## config.mk

```make
export PLATFORM = ihp-sg13g2
export DESIGN_NAME = vending_machine_multi
export DESIGN_NICKNAME = d
export VERILOG_FILES = /design/src/rtl/vending_pkg.sv /design/src/rtl/vm_stock_bank.sv /design/src/rtl/vending_machine_multi.sv
export SDC_FILE = /design/constraint.sdc
export NUM_CORES = 1
export LEC_CHECK = 0
export ABC_AREA = 1
export ABC_CLOCK_PERIOD_IN_PS = 1200
export BUFFER_PORTS_ARGS = -buffer_cell sg13g2_buf_2
export CAP_MARGIN = 20
export CORE_MARGIN = 24
export CORE_UTILIZATION = 45
export DETAILED_ROUTE_END_ITERATION = 10
export MAX_ROUTING_LAYER = Metal4
export PLACE_DENSITY = 0.66
export SYNTH_ARGS = -nofsm -noshare
export SYNTH_HDL_FRONTEND = slang
export SYNTH_SLANG_ARGS = --single-unit
```

## constraint.sdc

```tcl
create_clock -name clk -period 1.2 [get_ports clk]
set_input_delay 0.06 -clock clk [delete_from_list [all_inputs] [get_ports clk]]
set_output_delay 0.06 -clock clk [all_outputs]
set_load 0.01 [all_outputs]
```

## src/rtl/vending_pkg.sv

```systemverilog
// rtl/vending_pkg.sv - shared state encoding and coin values for the vending controller
package vending_pkg;

  localparam logic [1:0] ST_IDLE    = 2'd0;
  localparam logic [1:0] ST_COLLECT = 2'd1;
  localparam logic [1:0] ST_VEND    = 2'd2;
  localparam logic [1:0] ST_CHANGE  = 2'd3;

  localparam int COIN1_VAL = 1;
  localparam int COIN2_VAL = 2;
  localparam int COIN5_VAL = 5;

endpackage

```

## src/rtl/vm_stock_bank.sv

```systemverilog
// rtl/vm_stock_bank.sv - per-item stock counters with sold-out flags and an in-stock lookup
module vm_stock_bank
  import vending_pkg::*;
#(
  parameter int NUM_ITEMS  = 4,
  parameter int STOCK_W    = 4,
  parameter int STOCK_INIT = 2
) (
  input  logic                         clk,
  input  logic                         reset,
  input  logic                         dec,
  input  logic [$clog2(NUM_ITEMS)-1:0] dec_idx,
  input  logic [$clog2(NUM_ITEMS)-1:0] query_idx,
  output logic                         query_nonzero,
  output logic [NUM_ITEMS-1:0]         sold_out
);

  localparam int IDX_W = $clog2(NUM_ITEMS);

  logic [STOCK_W-1:0] stock [NUM_ITEMS];

  always_ff @(posedge clk or negedge reset) begin
    if (!reset) begin
      for (int i = 0; i < NUM_ITEMS; i++) stock[i] <= STOCK_W'(STOCK_INIT);
    end else begin
      for (int i = 0; i < NUM_ITEMS; i++) begin
        if (dec && dec_idx == IDX_W'(i) && stock[i] != '0)
          stock[i] <= stock[i] - STOCK_W'(1);
      end
    end
  end

  // Index matching by loop keeps out-of-range queries reading as empty.
  always_comb begin
    query_nonzero = 1'b0;
    for (int i = 0; i < NUM_ITEMS; i++) begin
      sold_out[i] = (stock[i] == '0);
      if (query_idx == IDX_W'(i)) query_nonzero = (stock[i] != '0);
    end
  end

endmodule

```

## src/rtl/vending_machine_multi.sv

```systemverilog
// rtl/vending_machine_multi.sv - multi-item vending FSM with credit datapath and unit change handshake
module vending_machine_multi
  import vending_pkg::*;
#(
  parameter int                       NUM_ITEMS  = 4,
  parameter int                       CREDIT_W   = 6,
  parameter int                       STOCK_W    = 4,
  parameter int                       STOCK_INIT = 2,
  parameter logic [NUM_ITEMS*8-1:0]   PRICES     = {8'd10, 8'd7, 8'd3, 8'd5}
) (
  input  logic                         clk,
  input  logic                         reset,
  input  logic                         coin_1,
  input  logic                         coin_2,
  input  logic                         coin_5,
  input  logic                         select_valid,
  input  logic [$clog2(NUM_ITEMS)-1:0] item_sel,
  input  logic                         cancel,
  input  logic                         change_ack,
  output logic                         item_dispensed,
  output logic [$clog2(NUM_ITEMS)-1:0] item_id,
  output logic                         change_valid,
  output logic                         coin_reject,
  output logic                         vend_error,
  output logic [NUM_ITEMS-1:0]         sold_out,
  output logic [CREDIT_W-1:0]          credit,
  output logic                         busy
);

  localparam int IDX_W = $clog2(NUM_ITEMS);
  localparam int SUM_W = CREDIT_W + 1;
  localparam int CMP_W = (CREDIT_W > 8) ? CREDIT_W : 8;
  localparam logic [SUM_W-1:0] MAX_CREDIT = {1'b0, {CREDIT_W{1'b1}}};

  logic [1:0]          state, state_d;
  logic [CREDIT_W-1:0] credit_d, price_q, price_d;
  logic [IDX_W-1:0]    sel_q, sel_d;
  logic                reject_d, error_d, stock_dec, in_stock, in_range, sel_ok;
  logic [3:0]          coin_sum;
  logic [SUM_W-1:0]    credit_plus;
  logic [CMP_W-1:0]    sel_price;

  vm_stock_bank #(
    .NUM_ITEMS  (NUM_ITEMS),
    .STOCK_W    (STOCK_W),
    .STOCK_INIT (STOCK_INIT)
  ) u_stock (
    .clk           (clk),
    .reset         (reset),
    .dec           (stock_dec),
    .dec_idx       (sel_q),
    .query_idx     (item_sel),
    .query_nonzero (in_stock),
    .sold_out      (sold_out)
  );

  assign coin_sum = (coin_1 ? 4'(COIN1_VAL) : 4'd0)
                  + (coin_2 ? 4'(COIN2_VAL) : 4'd0)
                  + (coin_5 ? 4'(COIN5_VAL) : 4'd0);
  assign credit_plus = {1'b0, credit} + SUM_W'(coin_sum);

  always_comb begin
    in_range  = 1'b0;
    sel_price = '0;
    for (int i = 0; i < NUM_ITEMS; i++) begin
      if (item_sel == IDX_W'(i)) begin
        in_range  = 1'b1;
        sel_price = CMP_W'(PRICES[i*8 +: 8]);
      end
    end
  end

  // Selection is judged on the registered credit, not including this cycle's coins.
  assign sel_ok = in_range && in_stock && (CMP_W'(credit) >= sel_price);

  always_comb begin
    state_d   = state;
    credit_d  = credit;
    sel_d     = sel_q;
    price_d   = price_q;
    reject_d  = 1'b0;
    error_d   = 1'b0;
    stock_dec = 1'b0;
    case (state)
      ST_IDLE, ST_COLLECT: begin
        if (coin_sum != 4'd0) begin
          if (credit_plus <= MAX_CREDIT) credit_d = credit_plus[CREDIT_W-1:0];
          else                           reject_d = 1'b1;
        end
        if (cancel && state == ST_COLLECT) begin
          state_d = ST_CHANGE;
        end else if (select_valid && sel_ok) begin
          state_d = ST_VEND;
          sel_d   = item_sel;
          price_d = CREDIT_W'(sel_price);
        end else begin
          error_d = select_valid;
          state_d = (credit_d != '0) ? ST_COLLECT : ST_IDLE;
        end
      end
      ST_VEND: begin
        reject_d  = (coin_sum != 4'd0);
        stock_dec = 1'b1;
        credit_d  = credit - price_q;
        state_d   = (credit_d != '0) ? ST_CHANGE : ST_IDLE;
      end
      ST_CHANGE: begin
        reject_d = (coin_sum != 4'd0);
        if (change_ack && credit != '0) credit_d = credit - CREDIT_W'(1);
        if (credit_d == '0) state_d = ST_IDLE;
      end
      default: state_d = ST_IDLE;
    endcase
  end

  always_ff @(posedge clk or negedge reset) begin
    if (!reset) begin
      state       <= ST_IDLE;
      credit      <= '0;
      sel_q       <= '0;
      price_q     <= '0;
      coin_reject <= 1'b0;
      vend_error  <= 1'b0;
    end else begin
      state       <= state_d;
      credit      <= credit_d;
      sel_q       <= sel_d;
      price_q     <= price_d;
      coin_reject <= reject_d;
      vend_error  <= error_d;
    end
  end

  assign item_dispensed = (state == ST_VEND);
  assign item_id        = item_dispensed ? sel_q : '0;
  assign change_valid   = (state == ST_CHANGE) && (credit != '0);
  assign busy           = (state == ST_VEND) || (state == ST_CHANGE);

endmodule

```

---- Word-level counts from Yosys, hierarchy flattened ----
Index checks and enable logic that the tools add are counted.
word-level totals
  input bits .............................. 10
  bits in registers ....................... 34
  word-level logic and storage cells ...... 101
  output and inout bits ................... 17
cells by class
  $add $sub $neg .......................... 9
  muxes and demuxes ....................... 35
  bitwise operators ....................... 1
  $lt $le $gt $ge ......................... 2
  reductions and logical operators ........ 34
  equal/unequal tests ..................... 10
operators by type and width
  kind                                                                               count
  6-bit two-way mux                                                                  5
  8-bit two-way mux                                                                  3
  4-bit nonzero test                                                                 5
  6-bit one-hot mux with 3 select lines                                              1
  6-bit nonzero test                                                                 3
  4-bit logical NOT                                                                  4
  1-bit two-way mux                                                                  16
  4-bit by 1-bit subtractor with 4-bit output (second input constant)                4
  1-bit logical AND                                                                  14
  2-bit equality test (second input constant)                                        6
  2-bit two-way mux                                                                  6
  6-bit by 8-bit greater-or-equal comparator with 1-bit output                       1
  6-bit by 4-bit adder with 7-bit output                                             1
  7-bit by 6-bit less-or-equal comparator with 1-bit output (second input constant)  1
  2-bit by 1-bit equality test with 1-bit output (second input constant)             3
  2-bit logical NOT                                                                  3
  6-bit logical NOT                                                                  1
  3-bit two-way mux                                                                  2
  2-bit one-hot mux with 3 select lines                                              1
  6-bit by 1-bit subtractor with 6-bit output (second input constant)                1
  6-bit subtractor                                                                   1
  3-bit by 3-bit adder with 4-bit output                                             1
  2-bit OR reduction                                                                 2
  1-bit by 2-bit adder with 3-bit output                                             1
  other kinds (5)                                                                    5

---- Longest topological paths before layout ----
Gate-level depths: netlist of the first run.
  word-level depth ........................ 13
  mapped depth ............................ 15
  mapped depth without buffers ............ 15

---- Cells and area by module ----
From an unflattened synthesis of the first run, not the netlist that was laid out.
second synthesis, totals
  cells, all modules ...................... 292
  area, all modules ....................... 3957.1 µm²
by module, submodules not included
  module                 sequential area each (µm²)  cells each  area each (µm²)  times used
  vending_machine_multi  783.8                       198         2414.8           1
  vm_stock_bank          783.8                       94          1542.2           1

---- Worst setup path after synthesis of the first run ----
No wires, ideal clock.
  kind .................................... register to register
  start ................................... register credit[0]
  end ..................................... register state[0]
  path slack .............................. -0.074 ns
  cell stages (with the launch flop) ...... 14
  buffers on the path ..................... 0
  period minus slack after synthesis ...... 1.274 ns
  library setup time ...................... 0.118 ns
  arrival time ............................ 1.156 ns
  required time ........................... 1.082 ns
  cell sequence ........................... dfrbpq_1 > inv_4 > nand2_1 > a21oi_1 > nor2b_1 > nor2b_2 > nand2_1 > nand2_1 > xnor2_1 > a21oi_1 > nor3_1 > nand3_1 > nor2b_1 > nor2b_1
between the ends
  longest elaborated chain between the ends .. 10
  elaborated cells between the ends (all ways) .. 23
  classes of those cells .................. add/sub (3); order compare (2); eq/ne (1); mux (10); reduce/logical (7)
ends and longest elaborated chain
  element                                                    RTL line                      source
  from (decl)                                                vending_machine_multi.sv:26   output logic [CREDIT_W-1:0] credit,
  from (signal assigned)                                     vending_machine_multi.sv:126  credit <= credit_d;
  6-bit by 4-bit adder with 7-bit output                     vending_machine_multi.sv:60   assign credit_plus = {1'b0, credit} + SUM_W'(coin_sum);
  7-bit by 6-bit less-or-equal comparator with 1-bit output  vending_machine_multi.sv:87   if (credit_plus <= MAX_CREDIT) credit_d = credit_plus[CREDIT_W-1:0];
  6-bit two-way mux                                          vending_machine_multi.sv:87
  6-bit two-way mux                                          vending_machine_multi.sv:86   if (coin_sum != 4'd0) begin
  6-bit two-way mux                                          vending_machine_multi.sv:84   case (state)
  6-bit nonzero test                                         vending_machine_multi.sv:98   state_d = (credit_d != '0) ? ST_COLLECT : ST_IDLE;
  1-bit two-way mux                                          vending_machine_multi.sv:98
  2-bit two-way mux                                          vending_machine_multi.sv:92   end else if (select_valid && sel_ok) begin
  2-bit two-way mux                                          vending_machine_multi.sv:90   if (cancel && state == ST_COLLECT) begin
  2-bit one-hot mux with 3 select lines                      vending_machine_multi.sv:84
  to (signal assigned)                                       vending_machine_multi.sv:125  state <= state_d;
  to (decl)                                                  vending_machine_multi.sv:35   logic [1:0] state, state_d;
Several ways; a longest one is shown, not always the timed one. The select of a mux whose other input is x is not followed.
A chain may end at the register's enable or synchronous reset.

---- Worst setup path after layout of the first run ----
  start ................................... register credit[1]
  end ..................................... register state[0]
The elaborated chain is that of the path after synthesis.

==> flow_summary.yaml, run 1 <==
final_layout:
  final_area_um2: 4940
  seqCellArea_um2: 1570
  stdcell_count: 401
  multi_input_area_um2: 1930
  drive_above_1_share: 0.259
  fillers: 436
  final_nets: 407
  diodes: 0
  area.growth.synth_to_final_pct: 35.9
logic_synthesis:
  ys_ff_latch: 32
  ys_top_cells_by_area: "dfrbpq_1 (43%), nand2_1 (8.0%), o21ai_1 (6.2%), inv_1 (5.2%), xnor2_1 (5.2%)"
  synth_top_area_share: 0.432
  synthCells: 266
  yosysTopAreaCell: "dfrbpq_1"
  syn-cell-area_um2: 3630
  ys_warn_count: 1
  yosysSeqAreaShare: 0.432
  yosysUniqueCellTypes: 26
  avgSynthCellArea_um2: 13.7
  synth_nets: 276
  synth_commonest_cells: "nand2_1 (40), inv_1 (35), dfrbpq_1 (32)"
  synthFlopType: "dfrbpq_1"
  yosysMostFrequentCell: "nand2_1"
pwr:
  combinationalPowerShare: 0.507
  p_per_area_nw_per_um2: 1150
  pwr-share-clk: 0.103
  ir_drop_mv: 12.1
  switching_share: 0.354
  p_switching_mw: 2.01
  internal_power_mw: 3.67
  seqPwrFrac: 0.390
  p_leak_nw: 204
setup_path:
  crit_type: "flop to flop"
  cp-start-kind: "flop"
  cp_max_fo: 4
  r2r_end: "state[0]$_DFFE_PN0P_"
  reg2reg_from: "credit[1]$_DFF_PN0_"
  cp_data_arrival_time_ns: 1.39
  endpoint_kind: "flop"
  reg2reg_depth: 14
  critical_path_required_ns: 1.31
  r2r_slack_ns: -0.08
global_route:
  grt_overflow: 0
  grt_pass1_vias: 2109
  grt_use_total: 0.0796
  grt_pass1_wl_um: 12300
  grt_max_degree: 9
  grt_antenna_before_repair: 0
routing:
  vias: 2112
  top_layer_used: "Metal4"
  wl_metal3_um: 3300
  vias_per_cell: 5.27
  wl_metal2_um: 4300
  post-route-drc-count: 0
  first_pass_iters: 4
  drt.antenna.violating_nets: 0
  wl_metal4_um: 259
  drt-total-wl_um: 7850
  drtIter0Drc: 166
  wire_per_inst_um: 19.6
clock_network:
  holdBufCountCts: 0
  clock_latency_ns: 0.22
  clock-sinks: 32
  cts_tree: "built"
  clkTransAtPathRegs_ns: 0.04
  cts_buffer_depth: 2
  numCtsBuffers: 9
  cts.htree.levels: 3
  cts-root-buf: "buf_4"
job:
  max_cap_violations: 0
placement:
  pre_cts_ws_ns: -0.133
  dp_hpwl_um: 6240
  port_buffers: 26
  place.gp.congestion: 0.597
  placed_area_um2: 4480
  place_inst: 373
hold_path:
  hold_path.class: "input port to flop"
  min_to: "vend_error$_DFF_PN0_"
  hp-start: "select_valid"
  holdPathStages: 2
sta:
  layout_setup_ws_ns: -0.0819
  rsz0062_at_grt: "true"
  timing.final.crit_share: 1.07
  setup_viol: 12
  finClkSkew_ns: 0.00637
  drv_fanout: 0
  hold_viol: 0
  max-slew-margin-rel: 0.911
  fmax_mhz: 780
  period_needed_ns: 1.28
  drv_slew: 0
  finalSetupTns_ns: -0.437
  worst_pin_slew_ns: 0.224
floorplan:
  start_util: 0.465
  std_cell_rows: 23
  die_h_um: 138
  ios: 27
  tap_cells: 0
  die_x_um: 138
  dieArea_um2: 19000
  coreArea_um2: 7800
outcome:
  status: "finished with violations"
  violations: "negative setup slack"
-- worst max-delay path by stage --
stage	from	to	slack, ns	depth (start not counted)
5_1_grt	credit[2]$_DFF_PN0_	state[0]$_DFFE_PN0P_	-0.19	14
2_1_floorplan	credit[3]$_DFF_PN0_	state[0]$_DFFE_PN0P_	-0.05	14
4_1_cts	credit[2]$_DFF_PN0_	state[0]$_DFFE_PN0P_	-0.05	14
3_5_place_dp	credit[1]$_DFF_PN0_	credit[0]$_DFF_PN0_	-0.13	13
3_3_place_gp	credit[1]$_DFF_PN0_	credit[0]$_DFF_PN0_	-0.10	13
6_report	credit[1]$_DFF_PN0_	state[0]$_DFFE_PN0P_	-0.08	14
-- power by group through the flow --
| stage | combinational, mW | clock [mW] | sequential, mW |
|---|---|---|---|
| after floorplan | 1.41 | 0 | 2.21 |
| after global placement | 2.52 | 0 | 2.19 |
| after detailed placement | 2.55 | 0 | 2.20 |
| after CTS | 2.83 | 0.601 | 2.20 |
| after global routing | 3.20 | 0.644 | 2.24 |
| final | 2.88 | 0.586 | 2.21 |
-- through the flow --
step | total power, mW | hold WS, ns | util
detailed placement | 4.75 | 0.261 | 0.574
floorplan | 3.62 | 0.156 | -
global placement | 4.71 | 0.260 | 0.574
finish | 5.68 | 0.0249 | 0.632
global route | 6.09 | 0.0251 | 0.632
CTS | 5.63 | 0.0268 | 0.624
-- critical path, cell delays in order (launching register included) --
cell	delay [ns]
dfrbpq_2	0.20
inv_4	0.04
nand2_2	0.05
nor2_2	0.10
nand3_1	0.10
nand2_1	0.06
nand3_1	0.08
nor2_1	0.07
nor2_1	0.04
nor2_1	0.07
nand2_2	0.07
nor3_2	0.07
nand3_1	0.09
nor2b_1	0.07
nor2b_1	0.04
-- sequential cells by signal (all words and copies together), names as in the netlist --
register	cells
state	2
vend_error	1
sel_q	2
price_q	4
coin_reject	1
u_stock.stock	16
credit	6
-- cell type report --
type / instances / share of cell area
Clock buffer: 15 / 0.0353
Inverter: 40 / 0.0482
Multi-Input combinational cell: 191 / 0.391
Sequential cell: 32 / 0.319
Timing Repair Buffer: 123 / 0.207
-- logic make-up after synthesis --
logic type             count (synthesis)  share of synthesized area
XOR/XNOR                              17                     0.0679
buffers and inverters                 43                     0.0734
AO/OA/AOI/OAI                         52                      0.138
flip-flops                            32                      0.432
AND/OR/NAND/NOR                      122                      0.289
-- metal layers --
metal   track usage  up-vias
Metal5            -        -
Metal3       0.0901       49
Metal1            -     1154
Metal2        0.143      909
Metal4      0.00216        0
-- timing repair --
action	in CTS	in global routing
endpoints found under the setup margin	10	21
resized for setup	34	10
setup buffers	13	2
pin swaps	18	15
-- cells in the final DEF (no fill, tap or decap) --
cell	instances
buf_1	89
buf_2	35
inv_1	33
dfrbpq_1	28
nand2_1	27
o21ai_1	25
nand2_2	20
a21oi_1	16
nand3_1	14
nor2_1	14
xnor2_1	13
nor2b_1	11
buf_4	11
nor2_2	9
nor3_1	7
nor3_2	7
inv_2	5
a21oi_2	4
a22oi_1	4
xor2_1	4
dfrbpq_2	4
nand2b_1	3
nand4_1	3
a21o_1	3
buf_8	3
inv_4	2
nand2b_2	2
nor2b_2	2
nand3b_1	2
and3_1	1
Power figures use the tool's default switching activity.
==> run 2, diff against run 1 <==
==> constraint.sdc (replaced) <==
create_clock -name clk -period 1.2 [get_ports clk]
set_input_delay 0.12 -clock clk [delete_from_list [all_inputs] [get_ports clk]]
set_output_delay 0.12 -clock clk [all_outputs]
set_load 0.01 [all_outputs]
==> flow_summary.yaml, run 2 (same netlist as run 1, synthesis figures left out) <==
final_layout:
  most-common-layout-cells: "buf_1 (80), inv_1 (33), buf_2 (33)"
  final_nets: 403
  regMostFlops: "u_stock.stock"
  top_regs: "u_stock.stock: 16 flops, credit: 6 flops, price_q: 4 flops"
  diodes: 0
  drive_above_1_share: 0.292
  stdcell_count: 397
  final_area_um2: 5050
  final_common_cell: "buf_1"
  largest_register_ffs: 16
  area.growth.synth_to_final_pct: 39.0
floorplan:
  die_x_um: 138
  dieArea_um2: 19000
  die_h_um: 138
  tap_cells: 0
  coreArea_um2: 7800
  start_util: 0.465
  std_cell_rows: 23
  ios: 27
routing:
  drtIter0Drc: 206
  vias_per_cell: 5.32
  first_pass_iters: 4
  vias: 2114
  post-route-drc-count: 0
  drt.antenna.violating_nets: 0
  drt-total-wl_um: 8180
  wire_per_inst_um: 20.6
sta:
  finClkSkew_ns: 0.00431
  timing.final.crit_share: 1.14
  layout_setup_ws_ns: -0.168
  rsz0062_at_grt: "true"
  worst_pin_slew_ns: 0.220
  setup_viol: 13
  hold_viol: 0
  whs_ns: 0.0854
  fmax_mhz: 731
  drv_slew: 0
  drv_fanout: 0
  max-slew-margin-rel: 0.912
  period_needed_ns: 1.37
global_route:
  grt_overflow: 0
  grt_pass1_vias: 2137
  grt_use_total: 0.0809
  grt_antenna_before_repair: 0
  grt_pass1_wl_um: 12500
  grt_max_degree: 9
setup_path:
  cpPeakStageDelay_ns: 0.22
  cp-start-kind: "flop"
  endpoint_kind: "flop"
  critical_path_required_ns: 1.32
  crit_type: "flop to flop"
  cp_max_fo: 3
  critical_path.cell_chain: "nand2_1, a21oi_2, nor2b_1, nor2b_2, nand2_1, nand2_1, nand3_1, nand3_1, nand2_2, nor3_2, nand3_1, nor2b_1, nor2b_1"
  cp_data_arrival_time_ns: 1.48
  cp_slowest_cell: "dfrbpq_1"
placement:
  place_inst: 366
  dp_hpwl_um: 6280
  port_buffers: 26
  placed_area_um2: 4410
  pre_cts_ws_ns: -0.147
  place.gp.congestion: 0.601
pwr:
  p_leak_nw: 207
  p_total_mw: 5.82
  ir_drop_mv: 9.67
  p_per_area_nw_per_um2: 1150
clock_network:
  clkTransAtPathRegs_ns: 0.04
  cts_tree: "built"
  cts_buffer_depth: 2
  cts-root-buf: "buf_4"
  cts.htree.levels: 3
  clock_latency_ns: 0.23
  numCtsBuffers: 9
  clock-sinks: 32
hold_path:
  hold_path.class: "input port to flop"
job:
  max_cap_violations: 0
outcome:
  status: "finished with violations"
  violations: "negative setup slack"
-- run 2: what timing repair did --
item / CTS / global route
hold buffers: 0 / 0
gates resized for setup: 18 / 46
setup endpoints to repair: 13 / 22
pin swaps: 10 / 22
setup buffers: 13 / 9
-- run 2: report_power, final --
group	switching (mW)	total [mW]	internal, mW
Sequential	0.179	2.20	2.02
Combinational	1.62	3.03	1.41
Clock	0.267	0.597	0.330
-- run 2: final cells by class --
| class | count | area, um^2 |
|---|---|---|
| inverter | 40 | 238 |
| fill | 403 | 2760 |
| multi-input combinational | 191 | 1960 |
| timing repair buffer | 119 | 1100 |
| clock buffer | 15 | 174 |
| sequential | 32 | 1580 |
-- run 2: layer usage --
layer,wire [um],GRT usage
Metal2,4540,0.149
Metal3,3220,0.0859
Metal4,421,0.00601
Metal5,0,-
-- run 2: path summary, 6_finish.rpt --
path / end / slack [ns] / startpoint / depth (start not counted)
worst max register to register: state[0]$_DFFE_PN0P_ / -0.17 / price_q[1]$_DFFE_PN0P_ / 13
min in group asynchronous: sel_q[0]$_DFFE_PN0P_ / 0.14 / reset / 1
worst min register to register: u_stock.stock[3]$_DFFE_PN0P_ / 0.27 / u_stock.stock[3]$_DFFE_PN0P_ / 2
worst min-delay path: vend_error$_DFF_PN0_ / 0.09 / select_valid / 2
worst max-delay path: state[0]$_DFFE_PN0P_ / -0.17 / price_q[1]$_DFFE_PN0P_ / 13
max in group asynchronous: coin_reject$_DFF_PN0_ / 0.77 / reset / 2
-- run 2: worst max-delay path: cells and delay by family (launching register included) --
family             cells  cell delay (ns)
AOI/OAI and AO/OA      1             0.10
DFF                    1             0.22
and+or+nand+nor       12             0.96
-- run 2: through the flow --
stage | util | setup TNS [ns]
2_1_floorplan | - | -0.0525
3_3_place_gp | 0.566 | -0.897
3_5_place_dp | 0.566 | -1.06
4_1_cts | 0.613 | -0.638
5_1_grt | 0.647 | -2.27
6_report | 0.647 | -0.756
==> run 3, diff against run 2 <==
- BUFFER_PORTS_ARGS: -buffer_cell sg13g2_buf_2 -> -buffer_cell sg13g2_buf_1
==> flow_summary.yaml, run 3 (same netlist as run 1, synthesis figures left out) <==
placement:
  place.gp.congestion: 0.588
  dp_hpwl_um: 6230
  placed_area_um2: 4420
  pre_cts_ws_ns: -0.157
  place_inst: 374
  port_buffers: 26
hold_path:
  hold_path.class: "input port to flop"
  min_to: "vend_error$_DFF_PN0_"
  hp-start: "select_valid"
  holdPathStages: 2
sta:
  finClkSkew_ns: 0.00359
  timing.final.crit_share: 1.12
  period_needed_ns: 1.34
  max-slew-margin-rel: 0.908
  drv_slew: 0
  finalSetupTns_ns: -0.693
  fmax_mhz: 745
  layout_setup_ws_ns: -0.143
  drv_fanout: 0
  rsz0062_at_grt: "true"
  worst_pin_slew_ns: 0.232
  hold_viol: 0
  setup_viol: 11
final_layout:
  final_area_um2: 5120
  most-common-layout-cells: "buf_1 (123), inv_1 (31), dfrbpq_1 (28)"
  final_nets: 417
  largest_register_ffs: 16
  multi_input_area_um2: 1990
  top_regs: "u_stock.stock: 16 flops, credit: 6 flops, price_q: 4 flops"
  drive_above_1_share: 0.229
  diodes: 0
  regMostFlops: "u_stock.stock"
  area.growth.synth_to_final_pct: 40.9
  stdcell_count: 411
  final_util: 0.656
  final_common_cell: "buf_1"
  seqCellArea_um2: 1570
  fillers: 396
global_route:
  grt_use_total: 0.0818
  grt_pass1_vias: 2162
  grt_overflow: 0
  grt_pass1_wl_um: 12900
  grt_max_degree: 9
  grt_antenna_before_repair: 0
floorplan:
  coreArea_um2: 7800
  start_util: 0.465
  dieArea_um2: 19000
  die_x_um: 138
  die_h_um: 138
  ios: 27
  std_cell_rows: 23
  tap_cells: 0
job:
  max_cap_violations: 0
clock_network:
  cts_buffer_depth: 2
  numCtsBuffers: 9
  clock-sinks: 32
  clkTransAtPathRegs_ns: 0.04
  cts_tree: "built"
  cts-root-buf: "buf_4"
  cts.htree.levels: 3
  clock_latency_ns: 0.22
routing:
  drt-total-wl_um: 8530
  vias_per_cell: 5.39
  vias: 2215
  wire_per_inst_um: 20.8
  drtIter0Drc: 255
  drt.antenna.violating_nets: 0
  post-route-drc-count: 0
  first_pass_iters: 4
setup_path:
  cp_max_fo: 4
  critical_path_required_ns: 1.31
  crit_type: "flop to flop"
  reg2reg_from: "credit[1]$_DFF_PN0_"
  r2r_slack_ns: -0.14
  r2r_end: "state[0]$_DFFE_PN0P_"
  reg2reg_depth: 14
  cp-start-kind: "flop"
  endpoint_kind: "flop"
  cp_data_arrival_time_ns: 1.45
pwr:
  ir_drop_mv: 23.6
  p_per_area_nw_per_um2: 1140
  p_leak_nw: 201
outcome:
  violations: "negative setup slack"
  status: "finished with violations"
## run 3: where the power goes
group	switching (mW)	internal, mW
registers	0.184	2.02
logic	1.68	1.39
clock network	0.252	0.330
## run 3: what timing repair did
action	in CTS	in global routing
setup buffers	9	19
endpoints found under the setup margin	15	22
gates resized for setup	29	44
hold buffers	0	0
pin swaps	11	19
hold endpoints to repair	0	0
## run 3: cell type report
cell class	instances	share of cell area
Sequential cell	32	0.308
Timing Repair Buffer	133	0.221
Inverter	40	0.0479
Multi-Input combinational cell	191	0.390
Clock buffer	15	0.0340
## run 3: stage by stage
| step | hold WS, ns | power (mW) |
|---|---|---|
| 6_report | 0.0996 | 5.85 |
| 5_1_grt | 0.104 | 6.26 |
| 4_1_cts | 0.102 | 5.45 |
| 3_5_place_dp | 0.262 | 4.62 |
| 3_3_place_gp | 0.259 | 4.59 |
| 2_1_floorplan | 0.216 | 3.62 |
## run 3: layer usage
layer	up-vias	global-route usage	wire length [um]	part of all wire
Metal3	93	0.0886	3380	0.40
Metal1	1173	-	-	-
Metal4	0	0.00144	480	0.056
Metal5	-	-	0	0
Metal2	949	0.153	4670	0.55
## run 3: worst max path at each step
stage / start / end / slack (ns)
after CTS: credit[2]$_DFF_PN0_ / state[0]$_DFFE_PN0P_ / -0.07
after global routing: credit[2]$_DFF_PN0_ / state[0]$_DFFE_PN0P_ / -0.26
after global placement: credit[4]$_DFF_PN0_ / state[0]$_DFFE_PN0P_ / -0.17
after floorplan: credit[3]$_DFF_PN0_ / state[0]$_DFFE_PN0P_ / -0.05
final: credit[1]$_DFF_PN0_ / state[0]$_DFFE_PN0P_ / -0.14
after detailed placement: coin_5 / state[0]$_DFFE_PN0P_ / -0.16
## run 3: worst max-delay path, stage by stage, from the launching register on
cell and delay [ns]:
dfrbpq_2 0.20, inv_4 0.04, nand2_2 0.07, nor2_2 0.11, nand3_1 0.12, nand2_1 0.07, nand3_1 0.11, nor2_2 0.10
nor2_2 0.04, nor2_2 0.05, nand2_2 0.07, nor3_2 0.08, nand3_1 0.08, nor2b_1 0.07, nor2b_1 0.04
